### src/rtl/snake_body_engine.sv
// Snake body/length/direction state machine; each game tick runs a serial self-collision scan.
// Build option: define SNAKE_WRAP_EN to wrap the head around grid edges instead of dying at the wall.
module snake_body_engine #(
  parameter int COORD_W  = 4,
  parameter int MAX_LEN  = 16,
  parameter int INIT_LEN = 3
) (
  input  logic                           board_clk,
  input  logic                           reset,
  input  logic                           start,
  input  logic                           step,
  input  logic                           dir_valid,
  input  logic [1:0]                     dir_req,
  input  logic [2*COORD_W-1:0]           food_loc,
  output logic [MAX_LEN*2*COORD_W-1:0]   locations_flat,
  output logic [$clog2(MAX_LEN+1)-1:0]   length,
  output logic                           ate,
  output logic                           dead,
  output logic                           won,
  output logic                           busy,
  output logic                           overrun
);

  localparam int SEG_W = 2*COORD_W;
  localparam int LEN_W = $clog2(MAX_LEN+1);

  localparam logic [2:0] S_IDLE   = 3'd0;
  localparam logic [2:0] S_ARMED  = 3'd1;
  localparam logic [2:0] S_SCAN   = 3'd2;
  localparam logic [2:0] S_COMMIT = 3'd3;
  localparam logic [2:0] S_DEAD   = 3'd4;
  localparam logic [2:0] S_WON    = 3'd5;

  localparam logic [1:0] DIR_UP    = 2'b00;
  localparam logic [1:0] DIR_DOWN  = 2'b01;
  localparam logic [1:0] DIR_LEFT  = 2'b10;
  localparam logic [1:0] DIR_RIGHT = 2'b11;

  localparam logic [COORD_W-1:0] C_ONE   = 1;
  localparam logic [COORD_W-1:0] C_MAX   = '1;
  localparam logic [LEN_W-1:0]   LEN_ONE = 1;

  function automatic logic [SEG_W-1:0] init_seg(input int i);
    logic [COORD_W-1:0] x;
    x = '0;
    if (i < INIT_LEN) x = COORD_W'(INIT_LEN - 1 - i);
    return {x, {COORD_W{1'b0}}};
  endfunction

  logic [2:0]         state_q, state_d;
  logic [SEG_W-1:0]   seg_q [MAX_LEN];
  logic [SEG_W-1:0]   seg_d [MAX_LEN];
  logic [LEN_W-1:0]   length_q, length_d, idx_q, idx_d, limit_q, limit_d;
  logic [1:0]         dir_q, dir_d, pend_q, pend_d;
  logic [SEG_W-1:0]   next_head_q, next_head_d;
  logic               eat_q, eat_d, wall_q, wall_d, hit_q, hit_d;
  logic               ate_q, ate_d, dead_q, dead_d, won_q, won_d;
  logic               busy_q, busy_d, overrun_q, overrun_d;

  logic [1:0]         move_dir;
  logic [COORD_W-1:0] head_x, head_y, step_x, step_y;
  logic               step_wall, step_eat;
  logic [SEG_W-1:0]   step_head, scan_seg;
  logic [LEN_W-1:0]   length_inc;

  // A same-cycle direction request counts before the step; exact reversals are dropped.
  always_comb begin
    move_dir = pend_q;
    if (dir_valid && ((dir_req ^ dir_q) != 2'b01)) move_dir = dir_req;
    head_x = seg_q[0][SEG_W-1:COORD_W];
    head_y = seg_q[0][COORD_W-1:0];
    step_x = head_x;
    step_y = head_y;
    step_wall = 1'b0;
    case (move_dir)
      DIR_UP:   begin step_y = head_y - C_ONE; step_wall = (head_y == '0);    end
      DIR_DOWN: begin step_y = head_y + C_ONE; step_wall = (head_y == C_MAX); end
      DIR_LEFT: begin step_x = head_x - C_ONE; step_wall = (head_x == '0);    end
      default:  begin step_x = head_x + C_ONE; step_wall = (head_x == C_MAX); end
    endcase
`ifdef SNAKE_WRAP_EN
    step_wall = 1'b0;
`endif
    step_head  = {step_x, step_y};
    step_eat   = (step_head == food_loc);
    length_inc = length_q + LEN_ONE;
  end

  always_comb begin
    scan_seg = '0;
    for (int i = 0; i < MAX_LEN; i++)
      if (idx_q == LEN_W'(i)) scan_seg = seg_q[i];
  end

  // The tail slot is only scanned when eating, since otherwise it vacates on this move.
  always_comb begin
    state_d     = state_q;
    seg_d       = seg_q;
    length_d    = length_q;
    dir_d       = dir_q;
    pend_d      = move_dir;
    next_head_d = next_head_q;
    eat_d       = eat_q;
    wall_d      = wall_q;
    hit_d       = hit_q;
    idx_d       = idx_q;
    limit_d     = limit_q;
    ate_d       = 1'b0;
    dead_d      = dead_q;
    won_d       = won_q;
    overrun_d   = overrun_q;

    case (state_q)
      S_ARMED: begin
        if (step) begin
          dir_d       = move_dir;
          next_head_d = step_head;
          eat_d       = step_eat;
          wall_d      = step_wall;
          hit_d       = 1'b0;
          idx_d       = '0;
          limit_d     = step_eat ? length_q : length_q - LEN_ONE;
          state_d     = S_SCAN;
        end
      end
      S_SCAN: begin
        if (step) overrun_d = 1'b1;
        if (idx_q == limit_q) begin
          state_d = S_COMMIT;
        end else begin
          if (scan_seg == next_head_q) hit_d = 1'b1;
          idx_d = idx_q + LEN_ONE;
        end
      end
      S_COMMIT: begin
        if (step) overrun_d = 1'b1;
        if (hit_q || wall_q) begin
          dead_d  = 1'b1;
          state_d = S_DEAD;
        end else begin
          for (int i = MAX_LEN-1; i > 0; i--) seg_d[i] = seg_q[i-1];
          seg_d[0] = next_head_q;
          state_d  = S_ARMED;
          if (eat_q) begin
            length_d = length_inc;
            ate_d    = 1'b1;
            if (length_inc == LEN_W'(MAX_LEN)) begin
              won_d   = 1'b1;
              state_d = S_WON;
            end
          end
        end
      end
      default: ;
    endcase

    if (start) begin
      state_d   = S_ARMED;
      for (int i = 0; i < MAX_LEN; i++) seg_d[i] = init_seg(i);
      length_d  = LEN_W'(INIT_LEN);
      dir_d     = DIR_RIGHT;
      pend_d    = DIR_RIGHT;
      idx_d     = '0;
      hit_d     = 1'b0;
      ate_d     = 1'b0;
      dead_d    = 1'b0;
      won_d     = 1'b0;
      overrun_d = 1'b0;
    end

    busy_d = (state_d == S_SCAN) || (state_d == S_COMMIT);
  end

  always_ff @(posedge board_clk) begin
    if (reset) begin
      state_q     <= S_IDLE;
      for (int i = 0; i < MAX_LEN; i++) seg_q[i] <= init_seg(i);
      length_q    <= LEN_W'(INIT_LEN);
      dir_q       <= DIR_RIGHT;
      pend_q      <= DIR_RIGHT;
      next_head_q <= '0;
      eat_q       <= 1'b0;
      wall_q      <= 1'b0;
      hit_q       <= 1'b0;
      idx_q       <= '0;
      limit_q     <= '0;
      ate_q       <= 1'b0;
      dead_q      <= 1'b0;
      won_q       <= 1'b0;
      busy_q      <= 1'b0;
      overrun_q   <= 1'b0;
    end else begin
      state_q     <= state_d;
      for (int i = 0; i < MAX_LEN; i++) seg_q[i] <= seg_d[i];
      length_q    <= length_d;
      dir_q       <= dir_d;
      pend_q      <= pend_d;
      next_head_q <= next_head_d;
      eat_q       <= eat_d;
      wall_q      <= wall_d;
      hit_q       <= hit_d;
      idx_q       <= idx_d;
      limit_q     <= limit_d;
      ate_q       <= ate_d;
      dead_q      <= dead_d;
      won_q       <= won_d;
      busy_q      <= busy_d;
      overrun_q   <= overrun_d;
    end
  end

  for (genvar g = 0; g < MAX_LEN; g++) begin : g_flat
    assign locations_flat[g*SEG_W +: SEG_W] = seg_q[g];
  end

  assign length  = length_q;
  assign ate     = ate_q;
  assign dead    = dead_q;
  assign won     = won_q;
  assign busy    = busy_q;
  assign overrun = overrun_q;

endmodule
### config.mk
export PLATFORM = ihp-sg13g2
export DESIGN_NAME = snake_body_engine
export DESIGN_NICKNAME = d
export VERILOG_FILES = /design/src/rtl/snake_body_engine.sv
export SDC_FILE = /design/constraint.sdc
export NUM_CORES = 1
export LEC_CHECK = 0
export BUFFER_PORTS_ARGS = -buffer_cell sg13g2_buf_4
export CAP_MARGIN = 15
export CORE_UTILIZATION = 45
export DETAILED_ROUTE_END_ITERATION = 16
export GPL_ROUTABILITY_DRIVEN = 0
export PLACE_DENSITY = 0.73
export SLEW_MARGIN = 20
export SYNTH_ARGS = -nofsm -noshare
export SYNTH_HDL_FRONTEND = slang
export SYNTH_SLANG_ARGS = --single-unit
### constraint.sdc
create_clock -name board_clk -period 4.65 [get_ports board_clk]
set_input_delay 0.93 -clock board_clk [delete_from_list [all_inputs] [get_ports board_clk]]
set_output_delay 0.93 -clock board_clk [all_outputs]
set_load 0.05 [all_outputs]
==> metrics.yaml, run 1 <==
cts:
  postCtsResizedCells: 0
  clk-insertion-delay-late_ns: 0.37
  cts.clk_slew.worst_paths_ns: 0.03
  htree_levels: 5
  post_cts_hold_buffer_count: 0
  ctsRootBufferMaster: "buf_8"
  max-clock-path-buffers: 3
  post-cts-setup-buffer-count: 0
  clkSinkCount: 166
  cts_tree: "done"
  tritoncts.num_buffers: 49
sta:
  tightestPinTransition_ns: 0.873
  fin_crit_ns: 2.61
  relSlewSlack_pct: 65.2
  final_min_period_over_clock_period_pct: 56.1
  rsz0062_at_grt: "false"
  timing.fmax_mhz: 383
  finalSetupViolCount: 0
  report.final.hold_viol_count: 0
  whs_ns: 0.288
  skew_ns: 0.00713
  fanout_violations: 1
  timing_max_transition_violations_final: 0
  final.setup.tns_ns: 0
run_status:
  outcome: "finished, violations left"
  failing_checks: "fanout limit"
finish:
  antenna_cells_inserted: 0
  fin_nets: 1375
  mostFrequentLayoutCell: "nand2_1"
  fraction_of_final_layout_cells_with_drive_strength_greater_than_1_pct: 15.8
  finalNonFillerCells: 1364
  layout_common_cells: "277 x nand2_1, 166 x dfrbpq_1, 166 x tiehi"
  layout.core_utilization_pct: 60.5
  area_growth_pct: 30.5
grt:
  wire_length_of_the_first_global_routing_pass_mm: 60.9
  total_congestion_overflow_after_global_routing: 0
  first_global_vias: 8101
  pin_count_of_the_biggest_net_entering_global_routing: 17
  antenna_found_initial: 0
  grt_usage_pct: 11.0
route:
  wire_length_on_metal2_mm: 19.8
  drt_wl_total_mm: 40.9
  drt-wirelength-per-cell_um: 30.0
  dr_wl_metal3_mm: 19.0
  via_count: 8219
  postRouteAntennaNets: 0
  drt_iter0_drc: 499
  first_pass_iters: 4
  post_drt_via_cell_ratio: 6.03
  routed-wl-metal4_mm: 2.07
  top_layer: "Metal5"
  drc: 0
worst_setup_path:
  critical_path_startpoint_category: "primary input"
  end_kind: "flop"
  crit_type: "primary input to flop"
  r2r_setup_slack_ns: 2.43
  worstPathMaxFanout: 8
  timing.critical_path.arrival_ns: 2.86
  timing.critical_path.required_ns: 4.90
worst_hold_path:
  hold_path_class: "flop to flop"
die:
  start_util_pct: 46.4
  placementRows: 48
  ios: 153
  n_tap_cell: 0
  chipWidth_um: 222
  chipHeight_um: 222
  placeableCoreArea_um2: 33800
  area_of_the_die_um2: 49100
synthesis:
  synthesis.area_um2: 15700
  complex_gate_fraction_of_the_synthesized_area_pct: 15.3
  synth_xor_area_share_pct: 3.52
  post_synth_and_or_nand_nor_area_fraction_pct: 23.5
  postSynthCellCount: 996
  synth-seq-area-share_pct: 51.9
  synth_cell_types: 36
  yosys-mux-area-fraction_pct: 0.579
  synth_seq_cells: 166
  avgSynthCellArea_um2: 15.7
  synthesis.yosys.warnings: 1
  synth_comb_area_leader: "simple AND/OR/NAND/NOR gates"
pwr:
  leakage_nw: 959
  power.share.sequential_pct: 54.9
  post_route_total_power_mw: 3.53
  p_per_area_nw_per_um2: 173
  clockPowerShare_pct: 42.7
  power.ir.vdd_worst_uv: 5610
  comb_power_share_pct: 2.4
  p_sw_share_pct: 15.4
  power.net_switching_mw: 0.545
  internal-power_mw: 2.98
place:
  quantity_of_i_o_buffers_inserted_on_ports: 152
  place.detailed.instances: 1309
  dp_hpwl_mm: 31.8
run:
  cap_violations: 0
==> power by group through the flow <==
stage / Clock (mW) / Sequential [mW] / Combinational [mW]
finish: 1.51 / 1.94 / 0.0859
global route: 1.58 / 1.94 / 0.0958
CTS: 1.51 / 1.94 / 0.0825
floorplan: 0 / 1.95 / 0.0620
detailed placement: 0 / 1.95 / 0.0821
global placement: 0 / 1.95 / 0.0804
==> Yosys cell counts, drive strengths merged <==
cell type	n	area, um2
a22oi	63	683
xor2	18	261
a221oi	5	72.6
a21o	7	88.9
nor2b	11	99.8
nand4	22	240
tiehi	1	7.26
buf	85	755
or3	2	27.2
nand3	12	109
nand2	278	2020
and2	11	99.8
and4	10	149
and3	4	50.8
nand2b	13	118
nand3b	3	38.1
nor2	50	363
dfrbpq	166	8130
xnor2	20	290
nor4	6	76.2
or4	1	14.5
or2	6	54.4
inv	10	54.4
o21ai	16	145
nor3	17	220
mux2	5	90.7
a21oi	154	1400
==> final timing paths <==
check | start | end | depth (start not counted)
worst max register to register | dir_q[0] | limit_q[4] | 10
worst min-delay path | overrun | overrun | 2
worst max-delay path | dir_req[0] | limit_q[4] | 11
worst min register to register | overrun | overrun | 2
==> cell type report <==
cell class                      count  area [um2]
Clock buffer                       49        1500
Clock inverter                      6        32.7
Fill cell                        1774       13400
Inverter                           10        54.4
Multi-Input combinational cell    734        6720
Sequential cell                   166        8130
Tie cell                          166        1200
Timing Repair Buffer              233        2790
==> per-stage QoR <==
stage	worst slack (ns)	cell area, um2
floorplan	2.30	16900
detailed placement	1.69	18900
CTS	2.09	20400
finish	2.04	20400
global placement	1.75	18900
global route	1.93	20400
==> registers in the layout, indices dropped and copies added (netlist names) <==
| register | flops |
|---|---|
| length | 5 |
| overrun | 1 |
| limit_q | 5 |
| busy | 1 |
| dead | 1 |
| hit_q | 1 |
| pend_q | 2 |
| locations_flat | 128 |
| idx_q | 5 |
| next_head_q | 8 |
| wall_q | 1 |
| eat_q | 1 |
| state_q | 3 |
| dir_q | 2 |
| won | 1 |
| ate | 1 |
==> cell families after synthesis <==
logic type,after synthesis
AND/OR/NAND/NOR,446
XOR/XNOR,38
AO/OA/AOI/OAI,245
buffers and inverters,95
multiplexers,5
other,1
flip-flops,166
==> layer usage <==
metal	vias to the layer above	global-route usage (%)
Metal5	-	0
Metal4	10	0.456
Metal3	328	18.1
Metal2	3770	26.2
Metal1	4111	-
==> worst max-delay path, cell delays in order <==
cell and delay, ns:
buf_4 0.07, xnor2_1 0.12, a22oi_1 0.19, nand2_2 0.14, buf_1 0.18, a21oi_1 0.19
xor2_1 0.10, a221oi_1 0.23, nand4_1 0.40, and4_2 0.23, nor3_2 0.08
(Power assumes the default switching activity.)
==> run 2: changes to the inputs <==
Settings changed: ABC_AREA from default to 1, PLACE_DENSITY 0.73 to 0.76.
Clock period 4.65 ns to 2.3 ns, I/O delays scaled along.
==> run 2 against run 1 <==
Effect of this change:
- clock skew increased by 0.00061 ns
- die area decreased by 1.9%
- the flow still finishes with violations (fanout limit)
- worst hold slack worse by 0.033 ns
- area after synthesis fell by 2.2%
- global-route usage is essentially flat
- cell area grew 0.56%
- non-clock buffer count grew 20
==> metrics.yaml, run 2 <==
synthesis:
  synth_cell_types: 29  # -19%
  top_post_synthesis_cells_by_area: "dfrbpq_1 53%, a21oi_1 10%, o21ai_1 8.9%, inv_1 5.3%, nor2_1 4.5%"
  post_synth_top_cells: "168 x a21oi_1, 166 x dfrbpq_1, 151 x o21ai_1"
  postSynthCellCount: 1025  # +2.9%
  synth_largest_area_cell: "dfrbpq_1"
  post-synth-top-count-cell: "a21oi_1"
  synth_seq_cells: 166  # unchanged
  synthFlopType: "dfrbpq_1"
  yosysTopAreaCellShare_pct: 53.1  # +1.2 points
  synth-seq-area-share_pct: 53.1  # +1.2 points
  synthesis.area_um2: 15300  # -2.2%
  synthesis.yosys.warnings: 1  # unchanged
  avgSynthCellArea_um2: 14.9  # -5.0%
grt:
  use_metal2_pct: 26.4  # +0.24 points
  antenna_found_initial: 0  # unchanged
  globalRoutemetal3Util_pct: 18.2  # +0.052 points
  wire_length_of_the_first_global_routing_pass_mm: 60.2  # -1.2%
  grt_usage_pct: 11.0  # +0.047 points
  first_global_vias: 8178  # +0.95%
  pin_count_of_the_biggest_net_entering_global_routing: 17  # unchanged
  top_usage_layer: "Metal2"
  metal4_usage_pct: 0.411  # -0.045 points
  total_congestion_overflow_after_global_routing: 0  # unchanged
worst_setup_path:
  critical_path_startpoint_category: "flop"
  timing.critical_path.required_ns: 2.54  # -2.36 ns
  end_kind: "flop"
  timing.critical_path.arrival_ns: 2.30  # -0.56 ns
  worstPathMaxFanout: 6  # -2
  crit_type: "flop to flop"
finish:
  fraction_of_final_layout_cells_with_drive_strength_greater_than_1_pct: 16.2  # +0.36 points
  post-route-cell-area_um2: 20600  # +0.56%
  area_growth_pct: 34.2
  fillerInstances: 1768  # -0.34%
  fin_nets: 1450  # +5.5%
  mostFrequentLayoutCell: "a21oi_1"
  antenna_cells_inserted: 0  # unchanged
  largest_reg_flops: 128  # unchanged
  layout_common_cells: "168 x a21oi_1, 166 x dfrbpq_1, 166 x tiehi"
sta:
  skew_ns: 0.00775  # +0.000614 ns
  fanout_violations: 1  # unchanged
  rsz0062_at_grt: "false"
  tightestPinTransition_ns: 0.418  # -0.455 ns
  final.setup.tns_ns: 0  # unchanged
  timing.fmax_mhz: 485
  report.final.hold_viol_count: 0  # unchanged
  timing_max_transition_violations_final: 0  # unchanged
  fin_crit_ns: 2.06
  finalSetupViolCount: 0  # unchanged
  final_min_period_over_clock_period_pct: 89.6
  relSlewSlack_pct: 83.3  # +18 points
die:
  area_of_the_die_um2: 48200  # -1.9%
  chipHeight_um: 219  # -0.95%
  placeableCoreArea_um2: 33400  # -1.3%
  placementRows: 48  # unchanged
  ios: 153  # unchanged
  start_util_pct: 45.9  # -0.44 points
  n_tap_cell: 0  # unchanged
  chipWidth_um: 219  # -0.95%
pwr:
  comb_power_share_pct: 3.7  # +1.3 points
  power.ir.vdd_worst_uv: 6850  # +22%
  clockPowerShare_pct: 41.9  # -0.8 points
  p_sw_share_pct: 16.2  # +0.74 points
  power.net_switching_mw: 1.18  # +120%
  power.share.sequential_pct: 54.4  # -0.5 points
  p_per_area_nw_per_um2: 353  # +100%
  internal-power_mw: 6.09  # +100%
  leakage_nw: 930  # -3.0%
  post_route_total_power_mw: 7.26  # +110%
cts:
  cts_tree: "done"
  ctsRootBufferMaster: "buf_8"
  tritoncts.num_buffers: 49  # unchanged
  post-cts-setup-buffer-count: 0  # unchanged
  post_cts_hold_buffer_count: 0  # unchanged
  postCtsResizedCells: 0  # unchanged
  cts.clk_slew.worst_paths_ns: 0.03  # about the same
  clkSinkCount: 166  # unchanged
  htree_levels: 5  # unchanged
  max-clock-path-buffers: 3  # unchanged
  clk-insertion-delay-late_ns: 0.37  # about the same
place:
  dp_hpwl_mm: 32.2  # +1.2%
  quantity_of_i_o_buffers_inserted_on_ports: 152  # unchanged
  dpl-instance-area_um2: 19000  # +0.60%
worst_hold_path:
  hold_path_class: "primary input to flop"
route:
  via_count: 8333  # +1.4%
  drc: 0  # unchanged
  drt_iter0_drc: 694  # +39%
  drt-wirelength-per-cell_um: 27.9  # -6.9%
  first_pass_iters: 5  # +1
  post_drt_via_cell_ratio: 5.79  # -3.9%
  postRouteAntennaNets: 0  # unchanged
  drt_wl_total_mm: 40.1  # -1.8%
run:
  cap_violations: 0  # unchanged
run_status:
  failing_checks: "fanout limit"
  outcome: "finished, violations left"
run 2: critical path, cell delays in order, from the launching register on:
cell	delay (ns)
dfrbpq_1	0.20
xor2_1	0.12
nand2_2	0.10
nand2_2	0.08
nand2b_1	0.06
nand2_1	0.11
nand3_1	0.14
nand2_1	0.07
nand2_1	0.05
nand3_1	0.06
inv_1	0.04
nor2b_1	0.08
nor2_1	0.05
nor2_1	0.07
nand2_1	0.06
nor2_1	0.07
nand3_1	0.20
buf_1	0.16
nand2_1	0.06
xnor2_1	0.09
a21oi_1	0.07
run 2: cell type report:
class	instances	area [um2]	share of cell area, %
flip-flops and latches	166	8130	39.6
clock inverters	6	32.7	0.159
clock buffers	49	1500	7.32
tie cells	166	1200	5.86
inverters	148	806	3.92
multi-input cells	651	5900	28.7
repair buffers	253	2980	14.5
run 2: power by group through the flow:
| stage | clock [mW] | sequential (mW) | combinational, mW |
|---|---|---|---|
| 2_1_floorplan | 0 | 3.99 | 0.166 |
| 3_3_place_gp | 0 | 3.98 | 0.254 |
| 3_5_place_dp | 0 | 3.98 | 0.260 |
| 4_1_cts | 3.07 | 3.95 | 0.262 |
| 5_1_grt | 3.20 | 3.95 | 0.299 |
| 6_report | 3.04 | 3.95 | 0.270 |
run 2: through the flow:
stage	setup WS (ns)	utilization, %	hold slack [ns]	cells
final	0.239	61.6	0.254	1439
after global routing	0.000176	61.6	0.225	1439
after CTS	0.252	61.6	0.233	1439
after detailed placement	-0.0415	57.0	0.294	1384
after global placement	0.0825	57.0	0.287	1384
after floorplan	0.281	-	0.273	1190
run 2: kinds of logic after synthesis:
group                  share of synthesized area (%)
AO/OA/AOI/OAI                                   22.0
XOR/XNOR                                        1.52
buffers and inverters                           8.34
flip-flops                                      53.1
other                                         0.0474
AND/OR/NAND/NOR                                 15.0
run 2: layer usage:
metal   part of all wire, %  up-vias  routed length (um)
Metal4                  4.6        4                1860
Metal3                   46      313               18600
Metal5                0.067        -                  27
Metal1                    -     4239                   -
Metal2                   49     3777               19700
run 2: final timing paths:
check | start | end | slack (ns) | cells after the start
worst min register to register | hit_q | hit_q | 0.30 | 2
worst min-delay path | reset | wall_q | 0.25 | 2
worst max-delay path | dir_q[0] | limit_q[2] | 0.24 | 20
worst max register to register | dir_q[0] | limit_q[2] | 0.24 | 20
==> run 3: changes to the inputs <==
Settings changed: CORE_MARGIN from default to 30, PLACE_DENSITY 0.76 to 0.72.
==> run 3 against run 2 <==
Effect of this change:
- the run still ends with fanout limit unresolved
- fmax decreased by 0.87%
- power about the same
- sequential cell count unchanged
- cell count about the same
- combinational power about the same
- cell area about the same
- via count decreased by 0.29%
- non-clock buffer count decreased by 1
- sequential share of layout area about the same
- register-to-register slack got worse by 0.02 ns
- die area increased by 24%
- clock power about the same
==> metrics.yaml, run 3 (synthesized netlist as in run 2, its figures left out) <==
worst_hold_path:
  hold_end: "limit_q[0]"
  worst_hold_startpoint: "reset"
  hold_depth: 2  # unchanged
  hold_path_class: "primary input to flop"
route:
  drt_wl_total_mm: 41.7  # +3.9%
  postRouteAntennaNets: 0  # unchanged
  post_drt_via_cell_ratio: 5.78  # -0.22%
  drt-wirelength-per-cell_um: 29.0  # +4.0%
  first_pass_iters: 4  # -1
  via_count: 8309  # -0.29%
  drt_iter0_drc: 544  # -22%
  drc: 0  # unchanged
finish:
  finalNonFillerCells: 1438  # -0.069%
  largest_reg_flops: 128  # unchanged
  fillerInstances: 1788  # +1.1%
  antenna_cells_inserted: 0  # unchanged
  regArea_um2: 8130  # unchanged
  mostFrequentLayoutCell: "a21oi_1"
  multi_input_combinational_cell_area_um2: 5900  # unchanged
  layout_common_cells: "168 x a21oi_1, 166 x dfrbpq_1, 166 x tiehi"
  fraction_of_final_layout_cells_with_drive_strength_greater_than_1_pct: 15.7  # -0.48 points
  area_growth_pct: 34.2  # about the same
  fin_nets: 1449  # -0.069%
sta:
  whs_ns: 0.257  # +0.00242 ns
  tightestPinTransition_ns: 0.435  # +0.0172 ns
  final.setup.tns_ns: 0  # unchanged
  fanout_violations: 1  # unchanged
  rsz0062_at_grt: "false"
  skew_ns: 0.00907  # +0.00133 ns
  timing.fmax_mhz: 481  # -0.87%
  report.final.hold_viol_count: 0  # unchanged
  timing_max_transition_violations_final: 0  # unchanged
  fin_crit_ns: 2.08  # +0.0181 ns
  relSlewSlack_pct: 82.7  # -0.68 points
  finalSetupViolCount: 0  # unchanged
  final_min_period_over_clock_period_pct: 90.4  # +0.79 points
place:
  quantity_of_i_o_buffers_inserted_on_ports: 152  # unchanged
  place.detailed.instances: 1383  # -0.072%
  dp_hpwl_mm: 34.3  # +6.6%
grt:
  total_congestion_overflow_after_global_routing: 0  # unchanged
  pin_count_of_the_biggest_net_entering_global_routing: 17  # unchanged
  first_global_vias: 8159  # -0.23%
  antenna_found_initial: 0  # unchanged
  grt_usage_pct: 9.17  # -1.9 points
  wire_length_of_the_first_global_routing_pass_mm: 60.7  # +0.90%
worst_setup_path:
  worstPathMaxFanout: 7  # +1
  rr_endpoint: "hit_q"
  end_kind: "flop"
  critical_path.reg2reg.startpoint: "idx_q[0]"
  crit_type: "flop to flop"
  timing.critical_path.arrival_ns: 2.32  # +0.02 ns
  timing.critical_path.required_ns: 2.54  # about the same
  r2r_setup_slack_ns: 0.22  # -0.02 ns
  critical_path_startpoint_category: "flop"
  worst-r2r-cell-count: 14  # -30%
cts:
  htree_levels: 5  # unchanged
  clkSinkCount: 166  # unchanged
  ctsRootBufferMaster: "buf_8"
  cts_tree: "done"
  post_cts_hold_buffer_count: 0  # unchanged
  tritoncts.num_buffers: 49  # unchanged
  post-cts-setup-buffer-count: 0  # unchanged
  max-clock-path-buffers: 3  # unchanged
  cts.clk_slew.worst_paths_ns: 0.03  # about the same
  clk-insertion-delay-late_ns: 0.38  # about the same
  postCtsResizedCells: 0  # unchanged
die:
  chipWidth_um: 244  # +11%
  start_util_pct: 45.9  # unchanged
  placeableCoreArea_um2: 33400  # unchanged
  chipHeight_um: 244  # +11%
  placementRows: 48  # unchanged
  ios: 153  # unchanged
  area_of_the_die_um2: 59800  # +24%
  n_tap_cell: 0  # unchanged
pwr:
  p_per_area_nw_per_um2: 353  # about the same
  post_route_total_power_mw: 7.26  # about the same
  power.ir.vdd_worst_uv: 7750  # +13%
  leakage_nw: 930  # about the same
run_status:
  outcome: "finished, violations left"
  failing_checks: "fanout limit"
run:
  cap_violations: 0  # unchanged
run 3: cell count changes in the layout (fill, tap and decap cells not counted):
cell | previous run | this run
buf_2 | 11 | 3
buf_1 | 89 | 95
buf_8 | 34 | 35
run 3: report_power, final:
part | internal (mW) | switching (mW)
registers | 3.93 | 0.0198
clock network | 2.07 | 0.963
logic | 0.0890 | 0.184
total | 6.09 | 1.17
run 3: worst max-delay path, stage by stage, from the launching register on:
cell,delay (ns)
dfrbpq_1,0.25
inv_1,0.07
nor3_1,0.16
inv_1,0.12
nor2_1,0.31
inv_1,0.21
nor2_1,0.09
a221oi_1,0.05
nand2_1,0.06
nor4_1,0.04
and3_1,0.10
and2_1,0.08
nor4_1,0.15
nand4_1,0.15
a21oi_1,0.09
run 3: how the worst max path moves through the flow:
stage / start / endpoint / depth (start not counted)
floorplan: dir_req[0] / limit_q[4] / 24
global placement: dir_req[0] / limit_q[2] / 21
detailed placement: dir_req[0] / limit_q[2] / 21
CTS: dir_q[0] / limit_q[2] / 20
global route: dir_q[0] / limit_q[2] / 20
finish: idx_q[0] / hit_q / 14
run 3: stage by stage:
step	utilization [%]	worst slack (ns)	cell area (um2)
2_1_floorplan	-	0.281	16500
3_3_place_gp	57.0	0.0560	19000
3_5_place_dp	57.0	-0.0667	19000
4_1_cts	61.6	0.250	20500
5_1_grt	61.6	0.00723	20500
6_report	61.6	0.221	20500
run 3: routing by layer:
metal   routed length [um]  up-vias  part of all wire, %  track usage, %
Metal3               18600      267                   45            14.9
Metal1                   -     4244                    -               -
Metal5                 220        -                 0.53           0.129
Metal2               20900     3783                   50            22.0
Metal4                1930       15                  4.6           0.398
run 3: final cells by class:
| class | count | area share (%) |
|---|---|---|
| Sequential cell | 166 | 39.6 |
| Multi-Input combinational cell | 651 | 28.7 |
| Timing Repair Buffer | 252 | 14.5 |
| Clock buffer | 49 | 7.32 |
| Tie cell | 166 | 5.86 |
| Inverter | 148 | 3.92 |
| Clock inverter | 6 | 0.159 |
